<file path="src/rtl/seg7_pkg.sv">
// seg7_pkg: shared glyph table, slot width and slot-divider calculation for the 7-segment scan driver
package seg7_pkg;
  localparam int SLOT_BITS = 4;
  // Active-high glyphs, bit 0 = segment a ... bit 6 = segment g
  localparam logic [6:0] GLYPHS [16] = '{
    7'h3F, 7'h06, 7'h5B, 7'h4F, 7'h66, 7'h6D, 7'h7D, 7'h07,
    7'h7F, 7'h6F, 7'h77, 7'h7C, 7'h39, 7'h5E, 7'h79, 7'h71
  };
  function automatic int calc_div(input int clk_hz, input int frame_hz, input int digits);
    int d;
    d = clk_hz / (frame_hz * digits * (1 << SLOT_BITS));
    return (d < 1) ? 1 : d;
  endfunction
endpackage

</file>
<file path="src/rtl/seg7_hex_decode.sv">
// seg7_hex_decode: nibble to active-high 7-segment glyph
module seg7_hex_decode
  import seg7_pkg::*;
(
  input  logic [3:0] i_nib,
  output logic [6:0] o_seg
);
  assign o_seg = GLYPHS[i_nib];
endmodule

</file>
<file path="src/rtl/seg7_scan_ctrl.sv">
// seg7_scan_ctrl: multiplexed multi-digit 7-segment scan driver with shadowed frame-synchronous updates.
// Define SEG7_BLINK_EN to add the per-digit Blink_mask input and the 256-frame blink phase.
module seg7_scan_ctrl
  import seg7_pkg::*;
#(
  parameter int DIGITS         = 8,
  parameter int CLK_HZ         = 50000000,
  parameter int FRAME_HZ       = 1000,
  parameter int SEG_ACTIVE_LOW = 1,
  parameter int SEL_ACTIVE_LOW = 1
) (
  input  logic                  Clk,
  input  logic                  Rst,
  input  logic                  En,
  input  logic                  Load,
  input  logic [4*DIGITS-1:0]   Disp_data,
  input  logic [DIGITS-1:0]     Dp,
  input  logic [DIGITS-1:0]     Dig_mask,
`ifdef SEG7_BLINK_EN
  input  logic [DIGITS-1:0]     Blink_mask,
`endif
  input  logic                  Lzb,
  input  logic [3:0]            Bright,
  output logic                  Pending,
  output logic                  Frame_sync,
  output logic [DIGITS-1:0]     Sel,
  output logic [6:0]            Seg,
  output logic                  Seg_dp
);
  localparam int DIV = calc_div(CLK_HZ, FRAME_HZ, DIGITS);
  localparam int DW  = (DIV > 1) ? $clog2(DIV) : 1;
  localparam int IW  = (DIGITS > 1) ? $clog2(DIGITS) : 1;
  localparam logic              SEG_INV = (SEG_ACTIVE_LOW != 0);
  localparam logic [DIGITS-1:0] SEL_OFF = (SEL_ACTIVE_LOW != 0) ? '1 : '0;
  localparam logic [6:0]        SEG_OFF = {7{SEG_INV}};
  logic [DW-1:0]        r_div;
  logic [SLOT_BITS-1:0] r_slot;
  logic [IW-1:0]        r_idx;
  logic                 r_pending, r_fsync;
  logic [4*DIGITS-1:0]  r_sh_data, r_data;
  logic [DIGITS-1:0]    r_sh_dp, r_dp, r_sh_mask, r_mask;
  logic [DIGITS-1:0]    r_sel;
  logic [6:0]           r_seg;
  logic                 r_sdp;
  logic                 w_tick, w_slot_wrap, w_last, w_frame;
  logic [DIGITS-1:0]    w_zrun;
  logic [3:0]           w_nib;
  logic [6:0]           w_glyph;
  logic                 w_lead, w_blink_on, w_on, w_lit_seg, w_lit_dp;
  logic [DIGITS-1:0]    w_sel;
  assign w_tick      = r_div == DW'(DIV - 1);
  assign w_slot_wrap = w_tick && (r_slot == '1);
  assign w_last      = r_idx == IW'(DIGITS - 1);
  assign w_frame     = w_slot_wrap && w_last;
  // w_zrun[i] = every active nibble from i up to the top digit is zero
  always_comb begin
    logic z;
    z = 1'b1;
    w_zrun = '0;
    for (int k = DIGITS - 1; k >= 0; k--) begin
      z = z && (r_data[4*k +: 4] == 4'd0);
      w_zrun[k] = z;
    end
  end
  assign w_nib  = r_data[4*r_idx +: 4];
  assign w_lead = Lzb && (r_idx != '0) && w_zrun[r_idx];
  seg7_hex_decode u_dec (
    .i_nib (w_nib),
    .o_seg (w_glyph)
  );
`ifdef SEG7_BLINK_EN
  logic [DIGITS-1:0] r_sh_blink, r_blink;
  logic [7:0]        r_fcnt;
  logic              r_phase;
  always_ff @(posedge Clk) begin
    if (Rst) begin
      r_sh_blink <= '0;
      r_blink    <= '0;
      r_fcnt     <= '0;
      r_phase    <= 1'b1;
    end else begin
      if (Load) r_sh_blink <= Blink_mask;
      if (w_frame && r_pending) r_blink <= r_sh_blink;
      if (w_frame) r_fcnt <= r_fcnt + 1'b1;
      if (w_frame && r_fcnt == 8'hFF) r_phase <= ~r_phase;
    end
  end
  assign w_blink_on = r_phase || !r_blink[r_idx];
`else
  assign w_blink_on = 1'b1;
`endif
  assign w_on      = En && r_mask[r_idx] && (r_slot <= Bright) && w_blink_on;
  assign w_lit_seg = w_on && !w_lead;
  assign w_lit_dp  = w_on && r_dp[r_idx];
  assign w_sel     = (w_lit_seg || w_lit_dp) ? (DIGITS'(1) << r_idx) : '0;
  always_ff @(posedge Clk) begin
    if (Rst) begin
      r_div     <= '0;
      r_slot    <= '0;
      r_idx     <= '0;
      r_pending <= 1'b0;
      r_fsync   <= 1'b0;
      r_sh_data <= '0;
      r_sh_dp   <= '0;
      r_sh_mask <= '0;
      r_data    <= '0;
      r_dp      <= '0;
      r_mask    <= '0;
      r_sel     <= SEL_OFF;
      r_seg     <= SEG_OFF;
      r_sdp     <= SEG_INV;
    end else begin
      r_div <= w_tick ? '0 : r_div + 1'b1;
      if (w_tick) r_slot <= r_slot + 1'b1;
      if (w_slot_wrap) r_idx <= w_last ? '0 : r_idx + 1'b1;
      r_fsync   <= w_frame;
      r_pending <= Load || (r_pending && !w_frame);
      if (Load) begin
        r_sh_data <= Disp_data;
        r_sh_dp   <= Dp;
        r_sh_mask <= Dig_mask;
      end
      // commit reads the shadow before a coincident Load overwrites it
      if (w_frame && r_pending) begin
        r_data <= r_sh_data;
        r_dp   <= r_sh_dp;
        r_mask <= r_sh_mask;
      end
      r_sel <= w_sel ^ SEL_OFF;
      r_seg <= (w_lit_seg ? w_glyph : 7'd0) ^ SEG_OFF;
      r_sdp <= w_lit_dp ^ SEG_INV;
    end
  end
  assign Pending    = r_pending;
  assign Frame_sync = r_fsync;
  assign Sel        = r_sel;
  assign Seg        = r_seg;
  assign Seg_dp     = r_sdp;
endmodule

</file>
<file path="config.mk">
export PLATFORM = ihp-sg13g2
export DESIGN_NAME = seg7_scan_ctrl
export DESIGN_NICKNAME = d
export VERILOG_FILES = /design/src/rtl/seg7_pkg.sv /design/src/rtl/seg7_hex_decode.sv /design/src/rtl/seg7_scan_ctrl.sv
export SDC_FILE = /design/constraint.sdc
export NUM_CORES = 1
export LEC_CHECK = 0
export ABC_AREA = 1
export BUFFER_PORTS_ARGS = -buffer_cell sg13g2_buf_2
export CAP_MARGIN = 20
export CORE_UTILIZATION = 53
export DETAILED_ROUTE_END_ITERATION = 10
export PLACE_DENSITY = 0.75
export SYNTH_ARGS = -nofsm -noshare
export SYNTH_HDL_FRONTEND = slang
export SYNTH_SLANG_ARGS = --single-unit
</file>
<file path="constraint.sdc">
create_clock -name Clk -period 2 [get_ports Clk]
set_input_delay 0.3 -clock Clk [delete_from_list [all_inputs] [get_ports Clk]]
set_output_delay 0.3 -clock Clk [all_outputs]
set_load 0.01 [all_outputs]
</file>
==> results.toml, run 1 <==
[floorplan]
design.core.area_um2 = 21200
die_area_um2 = 33500
io_pins = 75
rows = 38
nWellTaps = 0
initial_core_util_pct = 54.9
die_w_um = 183
die_y_um = 183

[routing]
avgViaCountPerCell = 5.48
drtIter0Drc = 365
wl_per_cell_um = 20.8
routed_wl_mm = 21.7
drc_errors = 0
dr.pass1.iters = 4
vias = 5706
ant_nets = 0

[synthesis]
yosysSeqAreaShare_pct = 54.8
yosysTopAreaCell = "dfrbpq_1"
ys_ff_latch = 130
ys.flop_type = "dfrbpq_1"
syn-mean-instance-area_um2 = 15.3
ys_types = 24
yosys-top-cells-area = "dfrbpq_1 55%, a21oi_1 8.9%, nand2_1 7.5%, nand4_1 4.9%, o21ai_1 4.5%"
yosys.area.top_type_share_pct = 54.8
syn_area_um2 = 11600
syn-instance-count = 761
synthTopCellsByCount = "130 x dfrbpq_1, 120 x nand2_1, 114 x a21oi_1, 79 x inv_1, 58 x o21ai_1"
yosysWarnings = 1
yosysMostFrequentCell = "dfrbpq_1"

[timing]
final.min_clock_period_ns = 1.62
max_freq_mhz = 616
final-setup-viol-count = 0
hold_violations = 0
rsz0062_at_grt = "no"
period_share_pct = 81.1
drv_fanout = 1
setup_tns_ns = 0
slew_headroom_pct = 87.3
max_slew.worst_pin.slew_ns = 0.319
report.final.slew_viol_count = 0
fin_skew_ns = 0.0115

[setup_path]
critPathRequiredTime_ns = 2.23
critical_path_arrival_ns = 1.85
criticalPathCategory = "reg2reg"
cp_max_fo = 8
endpoint_kind = "flop"
startpoint_type = "flop"

[power]
pwr-share-clk_pct = 46.8
leakage_nw = 476
p_per_area_nw_per_um2 = 477
combPwrFrac_pct = 2.7
p_sw_w = 0.00110
ir_worst_vdd_v = 0.0107
p_int_w = 0.00599
seq_power_share_pct = 50.5
sw_frac_of_total_pct = 15.6

[grt]
grt_max_degree = 17
antenna_found_initial = 0
groute.usage.overall_pct = 8.93
overflow = 0
grt_pass1_wl_mm = 35.1
grt_pass1_vias = 5931

[cells_and_area]
design_area_um2 = 14900
drive_above_1_share_pct = 13.9
area_growth_pct = 28.1
nFillCells = 1021
nNetsFinal = 1099
n_antenna_cell = 0

[outcome]
status = "complete, but fails checks"
violations = "fanout limit"

[placement]
numPortBuffers = 74
gp_congestion = 0.482
placement.cell_area_um2 = 13400
dp_hpwl_mm = 16.1

[clock_tree]
h-tree-depth = 5
numCtsBuffers = 49
clkTransAtPathRegs_ns = 0.02
clk_latency_ns = 0.37
clk_path_buf_depth = 3
root_buffer = "buf_8"
cts_setup_buffers = 0
cts_resized = 0
holdBufCountCts = 0
cts_tree = "built"
cts.sinks = 130

[min_path]
hold_path.class = "in2reg"

[job]
drv_cap = 0
area by class of cell:
type	instances	area [um2]	share of cell area (%)
multi-input cells	493	4320	29.0
inverters	84	466	3.13
clock inverters	2	10.9	0.0732
flip-flops and latches	130	6370	42.8
repair buffers	154	1270	8.51
tie cells	130	943	6.34
clock buffers	49	1500	10.1
power by group through the flow:
| stage | registers (W) | logic (W) | clock network, W |
|---|---|---|---|
| final | 0.00358 | 0.000194 | 0.00332 |
| after global routing | 0.00358 | 0.000221 | 0.00347 |
| after global placement | 0.00360 | 0.000184 | 0 |
| after floorplan | 0.00359 | 0.000114 | 0 |
| after CTS | 0.00358 | 0.000190 | 0.00334 |
| after detailed placement | 0.00360 | 0.000187 | 0 |
flip-flops by register name, indices dropped and copies added, names as in the netlist:
name        flops
r_sh_mask       8
r_sh_data      32
Seg             7
r_mask          8
r_data         32
Pending         1
Seg_dp          1
r_slot          4
r_div           9
r_idx           3
r_sh_dp         8
Sel             8
Frame_sync      1
r_dp            8
path summary, 6_finish.rpt:
kind                                   start      endpoint  slack (ns)  cells past startpoint
worst min-delay path            Disp_data[7]  r_sh_data[7]        0.10                      3
worst min register to register      r_div[0]      r_div[0]        0.29                      1
worst max-delay path                r_div[0]    r_data[19]        0.38                      9
worst max register to register      r_div[0]    r_data[19]        0.38                      9
cells in the final DEF, fill, tap and decap left out, drive strengths merged, types with 6 or more instances in the layout:
cell type    n
nor2b       13
nor3        18
buf        203
tiehi      130
nand2      125
a22oi        6
nand4       52
a21oi      114
nand3       38
o21ai       58
nor2        57
inv         86
dfrbpq     130
logic make-up (layout without fill, tap and decap cells):
| family | Yosys count | count (layout) | synth area share (%) |
|---|---|---|---|
| AND/OR/NAND/NOR | 314 | 314 | 23.1 |
| AO/OA/AOI/OAI | 178 | 178 | 14.0 |
| buffers and inverters | 137 | 289 | 7.89 |
| flip-flops | 130 | 130 | 54.8 |
| other | 1 | 130 | 0.0625 |
| XOR/XNOR | 1 | 1 | 0.125 |
worst max-delay path: stages, from the launching register on:
cell and delay (ns):
dfrbpq_1 0.20, inv_1 0.05, nor2_1 0.08, nand4_1 0.14, nor4_2 0.18, buf_1 0.18
buf_1 0.20, buf_1 0.19, nand4_1 0.16, a21oi_1 0.11
through the flow:
step | utilization, % | total power, W | std cells | hold slack [ns] | worst slack (ns)
finish | 70.3 | 0.00709 | 1042 | 0.104 | 0.377
global route | 70.3 | 0.00727 | 1042 | 0.0726 | 0.239
CTS | 70.3 | 0.00711 | 1042 | 0.0718 | 0.420
detailed placement | 63.1 | 0.00379 | 991 | 0.283 | 0.466
global placement | 63.1 | 0.00379 | 991 | 0.274 | 0.474
floorplan | - | 0.00371 | 890 | 0.260 | 0.857
per-layer routing:
metal | track usage [%] | wire [um]
Metal2 | 21.9 | 11100
Metal3 | 14.6 | 9970
Metal4 | 0 | 557
Metal5 | 0 | 6
No activity file was read; power rests on OpenSTA's default activity.
==> run 2: changes to the inputs <==
- ABC_AREA: 1 -> 0
- PLACE_DENSITY: 0.75 -> 0.78
- clock period: 2 -> 1.4 ns (I/O delays scaled with it)
==> run 2 against run 1 <==
The flow still finishes with violations (fanout limit). Sequential share of layout area decreased by 0.85 points. Total power increased by 42%. Global-route usage shrank 0.21 points. Cell area increased by 2.1%. Hold slack lost 0.082 ns. Synthesized area increased by 1.9%. Clock skew decreased by 0.0026 ns. Sequential cell count unchanged. Synthesized cell count fell by 13%. Critical path type unchanged. Register-to-register slack got worse by 0.33 ns. Via count decreased by 7.1%.
==> results.toml, run 2 <==
[setup_path]
startpoint_type = "flop"
critical_path_arrival_ns = 1.58
endpoint_kind = "flop"
cp_max_fo = 8
critPathRequiredTime_ns = 1.62
criticalPathCategory = "reg2reg"

[floorplan]
die_w_um = 184
die_y_um = 184
nWellTaps = 0
die_area_um2 = 34000
io_pins = 75
rows = 39
initial_core_util_pct = 53.9
design.core.area_um2 = 21900

[timing]
final-setup-viol-count = 0
final.min_clock_period_ns = 1.36
rsz0062_at_grt = "yes"
slew_headroom_pct = 90.2
period_share_pct = 96.8
fin_hold_ws_ns = 0.0221
report.final.slew_viol_count = 0
hold_violations = 0
drv_fanout = 1
max_freq_mhz = 738
max_slew.worst_pin.slew_ns = 0.245
fin_skew_ns = 0.00889
setup_tns_ns = 0

[synthesis]
syn-mean-instance-area_um2 = 18.0
syn-instance-count = 659
synth_comb_area_leader = "simple AND/OR/NAND/NOR gates"
ys.flop_type = "dfrbpq_1"
yosys.area_share.simple_pct = 22.2
yosys-top-cells-area = "dfrbpq_1 54%, nand2_1 8.5%, a21oi_1 6.2%, nand2b_1 4.3%, mux2_1 2.8%"
ys_types = 36
yosysSeqAreaShare_pct = 53.8
yosysMostFrequentCell = "nand2_1"
synthTopCellsByCount = "138 x nand2_1, 130 x dfrbpq_1, 81 x a21oi_1, 56 x nand2b_1, 29 x buf_1"
yosysWarnings = 1
yosys.area.top_type_share_pct = 53.8
syn_area_um2 = 11800
synth-compound-area-share_pct = 10.1
yosysTopAreaCell = "dfrbpq_1"
synthXorXnorAreaFrac_pct = 1.84
ys_ff_latch = 130
synth_mux_area_share_pct = 5.18

[placement]
placement.cell_area_um2 = 13400
numPortBuffers = 74
gp_congestion = 0.502
placedCellCount = 887
dp_hpwl_mm = 15.7

[power]
leakage_nw = 530
ir_worst_vdd_v = 0.00508
p_per_area_nw_per_um2 = 664
power_w = 0.0101

[cells_and_area]
n_antenna_cell = 0
layout.cells.non_filler = 955
drive_above_1_share_pct = 22.2
area_growth_pct = 28.4
nNetsFinal = 1012
final_cell_mix = "136 x nand2_1, 130 x tiehi, 127 x dfrbpq_1"
mostFrequentLayoutCell = "nand2_1"
design_area_um2 = 15200
reg_top3 = "r_data (32), r_sh_data (32), r_div (9)"

[outcome]
violations = "fanout limit"
status = "complete, but fails checks"

[min_path]
hold_path.class = "in2reg"

[routing]
dr.pass1.iters = 5
avgViaCountPerCell = 5.55
routed_wl_mm = 22.0
wl_per_cell_um = 23.0
vias = 5300
drtIter0Drc = 297
wl_metal3_mm = 8.80
wl_metal2_mm = 12.4
drc_errors = 0
wl_metal4_um = 838
ant_nets = 0

[clock_tree]
root_buffer = "buf_8"
h-tree-depth = 5
cts_tree = "built"
clk_latency_ns = 0.37
cts.sinks = 130
numCtsBuffers = 49
clk_path_buf_depth = 3
clkTransAtPathRegs_ns = 0.02

[grt]
antenna_found_initial = 0
grt_pass1_vias = 5329
grt_max_degree = 17
overflow = 0
grt_pass1_wl_mm = 34.5
groute.usage.overall_pct = 8.72

[job]
drv_cap = 0
[run 2: path summary, 6_finish.rpt]
kind / from / endpoint / slack, ns / cells after the start
min reg2reg: r_sh_data[17] / r_data[17] / 0.29 / 2
min: Disp_data[30] / r_sh_data[30] / 0.02 / 3
max: r_idx[1] / Seg[5] / 0.04 / 8
max reg2reg: r_idx[1] / Seg[5] / 0.04 / 8
[run 2: logic make-up (layout without fill, tap and decap cells)]
group                     after synthesis  count (layout)
muxes                                  26              26
other                                   1             130
xor gates and xnor gates               15              15
DFF                                   130             130
buffers and inverters                  61             228
AOI/OAI and AO/OA                     117             117
and+or+nand+nor                       309             309
[run 2: cell type report]
cell class                 count  area [um2]
fill                         985        6740
multi-input combinational    467        4670
sequential                   130        6370
clock buffer                  49        1500
clock inverter                 2        10.9
timing repair buffer         167        1640
tie                          130         943
inverter                      10        56.2
[run 2: worst max-delay path, stage by stage, from the launching register on]
cell,delay (ns)
dfrbpq_2,0.22
buf_8,0.10
mux2_1,0.16
mux4_1,0.21
buf_2,0.12
nor2_1,0.11
a21oi_1,0.07
o21ai_1,0.12
nand3_1,0.12
[run 2: per-layer routing]
| metal | GRT usage (%) | up-vias | share of wire, % |
|---|---|---|---|
| Metal1 | - | 2779 | - |
| Metal2 | 23.3 | 2357 | 56 |
| Metal3 | 12.7 | 164 | 40 |
| Metal4 | 0 | 0 | 3.8 |
| Metal5 | 0 | - | 0 |
[run 2: where the power goes]
part	internal [W]	switching [W]
registers	0.00506	0.0000336
logic	0.000116	0.000153
clock network	0.00338	0.00134
total	0.00856	0.00153
[run 2: per-stage QoR]
stage	setup slack [ns]	util (%)
2_1_floorplan	0.128	-
3_3_place_gp	-0.0475	61.1
3_5_place_dp	-0.0647	61.1
4_1_cts	0.00796	68.3
5_1_grt	-0.0480	69.3
6_report	0.0446	69.3
[run 2: repair_timing]
item,CTS,global route
endpoints found under the hold margin,1,1
setup buffers,4,11
gates cloned,0,0
pin swaps,4,7
gates resized for setup,5,26
hold buffers,1,1
endpoints found under the setup margin,62,52
==> run 3: changes to the inputs <==
- ABC_AREA: 0 -> default
- GPL_TIMING_DRIVEN: default -> 0
==> run 3 against run 2 <==
Clock skew down 0.0043 ns. The run ends with fanout limit, setup timing unresolved. Non-clock buffer count increased by 33. Largest cell class unchanged. Core utilization rose by 5.2 points. Setup slack worse by 0.11 ns.
==> results.toml, run 3 (synthesis gave the netlist of run 2 again) <==
[outcome]
status = "complete, but fails checks"
violations = "fanout limit, setup timing"

[timing]
period_share_pct = 104
report.final.slew_viol_count = 0
fin_skew_ns = 0.00456
hold_violations = 0
rsz0062_at_grt = "yes"
drv_fanout = 1
final-setup-viol-count = 32
final.min_clock_period_ns = 1.46
max_freq_mhz = 684
slew_headroom_pct = 88.3
max_slew.worst_pin.slew_ns = 0.293
worst_slack_ns = -0.0622

[setup_path]
endpoint_kind = "flop"
cp_slowest_cell = "dfrbpq_2"
cp_num_cells = 13
worstPathCellList = "nor3_2, nand4_1, buf_4, nor2_2, buf_2, nand4_1, buf_2, buf_8, buf_16, buf_16, buf_16, nand2_2, a21oi_2"
reg2reg_depth = 13
critical_path_arrival_ns = 1.69
startpoint_type = "flop"
cpMostUsedCell = "buf_16"
r2r_setup_slack_ns = -0.06
timing.rr.start = "r_div[3]"
max_stage_delay_ns = 0.18
critPathRequiredTime_ns = 1.63
cp_top_family = "buffers and inverters"
cp_max_fo = 8
path_buf_inv = 7
criticalPathCategory = "reg2reg"
rr_endpoint = "r_data[19]"

[routing]
wl_metal2_mm = 13.9
wl_metal4_mm = 1.34
dr.pass1.iters = 5
wl_metal3_mm = 9.67
avgViaCountPerCell = 5.64
routed_wl_mm = 24.9
drc_errors = 0
wl_per_cell_um = 25.2
ant_nets = 0
vias = 5577
drtIter0Drc = 394

[power]
sw_frac_of_total_pct = 15.3
ir_worst_vdd_v = 0.0107
p_per_area_nw_per_um2 = 619
seq_power_share_pct = 50.4
p_int_w = 0.00857
pwr-share-clk_pct = 46.8
power_w = 0.0101
combPwrFrac_pct = 2.9
leakage_nw = 497
p_sw_w = 0.00154

[cells_and_area]
reg_top3 = "r_data (32), r_sh_data (32), r_div (9)"
n_antenna_cell = 0
layout.cells.non_filler = 988
area_growth_pct = 38.1
nNetsFinal = 1045
final_cell_mix = "130 x tiehi, 123 x dfrbpq_1, 98 x nand2_1"
mostFrequentLayoutCell = "tiehi"
drive_above_1_share_pct = 28.8

[floorplan]
die_w_um = 184
die_area_um2 = 34000
rows = 39
nWellTaps = 0
io_pins = 75
die_y_um = 184
design.core.area_um2 = 21900
initial_core_util_pct = 53.9

[grt]
grt_pass1_vias = 5702
antenna_found_initial = 0
overflow = 0
groute.usage.overall_pct = 9.73
grt_max_degree = 17
grt_pass1_wl_mm = 37.9

[min_path]
hold_path.class = "in2reg"
holdPathStages = 3
worstHoldEndpoint = "r_sh_data[7]"
holdCritStartpoint = "Disp_data[7]"

[clock_tree]
cts_tree = "built"
clk_path_buf_depth = 3
clk_latency_ns = 0.37
cts.sinks = 130
h-tree-depth = 5
clkTransAtPathRegs_ns = 0.02
numCtsBuffers = 49
root_buffer = "buf_8"

[placement]
gp_congestion = 0.505
placedCellCount = 899
numPortBuffers = 72
pre_cts_slack_ns = -0.974
dp_hpwl_mm = 17.1

[job]
drv_cap = 0
## run 3: per-layer routing
| metal | track usage [%] | part of all wire, % |
|---|---|---|
| Metal2 | 26.2 | 56 |
| Metal3 | 13.7 | 39 |
| Metal4 | 0.503 | 5.4 |
| Metal5 | 0 | 0 |
## run 3: worst max path at each step
stage | startpoint | endpoint | slack (ns)
3_5_place_dp | r_idx[1] | r_data[16] | -0.97
5_1_grt | r_div[7] | r_data[14] | -0.20
4_1_cts | r_div[7] | r_data[18] | -0.03
6_report | r_div[3] | r_data[19] | -0.06
3_3_place_gp | r_div[4] | r_data[14] | -0.03
2_1_floorplan | r_div[4] | r_data[12] | 0.13
## run 3: stage by stage
stage	util (%)	hold WS, ns	setup TNS [ns]	instance area (um2)
floorplan	-	0.273	0	12800
global placement	61.2	0.282	-0.396	13400
detailed placement	62.5	0.288	-47.27	13700
CTS	72.7	0.000431	-0.365	15900
global route	74.5	0.00197	-8.07	16300
finish	74.5	0.0192	-1.13	16300
## run 3: worst register-to-register path, delay by kind of cell, from the launching register on
family / cells / stage delay, ns
AO/OA/AOI/OAI: 1 / 0.06
flip-flops: 1 / 0.18
buffers and inverters: 7 / 0.63
AND/OR/NAND/NOR: 5 / 0.44
## run 3: what timing repair did
item,in CTS,in global routing
setup buffers,24,16
endpoints found under the setup margin,67,65
endpoints found under the hold margin,2,3
gates resized for setup,84,57
pin swaps,18,32
cloned,0,0
hold buffers,2,3
## run 3: area by class of cell
type                    count  area (um2)
repair buffers            151        1770
multi-input cells         467        4910
fillers                   872        5600
flip-flops and latches    130        6380
plain buffers              49         764
clock buffers              49        1500
tie cells                 130         943
inverters                  10        54.4
clock inverters             2        10.9
## run 3: power by group through the flow
| stage | Sequential, W | Clock (W) | Combinational, W |
|---|---|---|---|
| CTS | 0.00509 | 0.00476 | 0.000273 |
| global route | 0.00510 | 0.00494 | 0.000324 |
| global placement | 0.00513 | 0 | 0.000237 |
| floorplan | 0.00512 | 0 | 0.000154 |
| detailed placement | 0.00513 | 0 | 0.000264 |
| finish | 0.00509 | 0.00473 | 0.000290 |
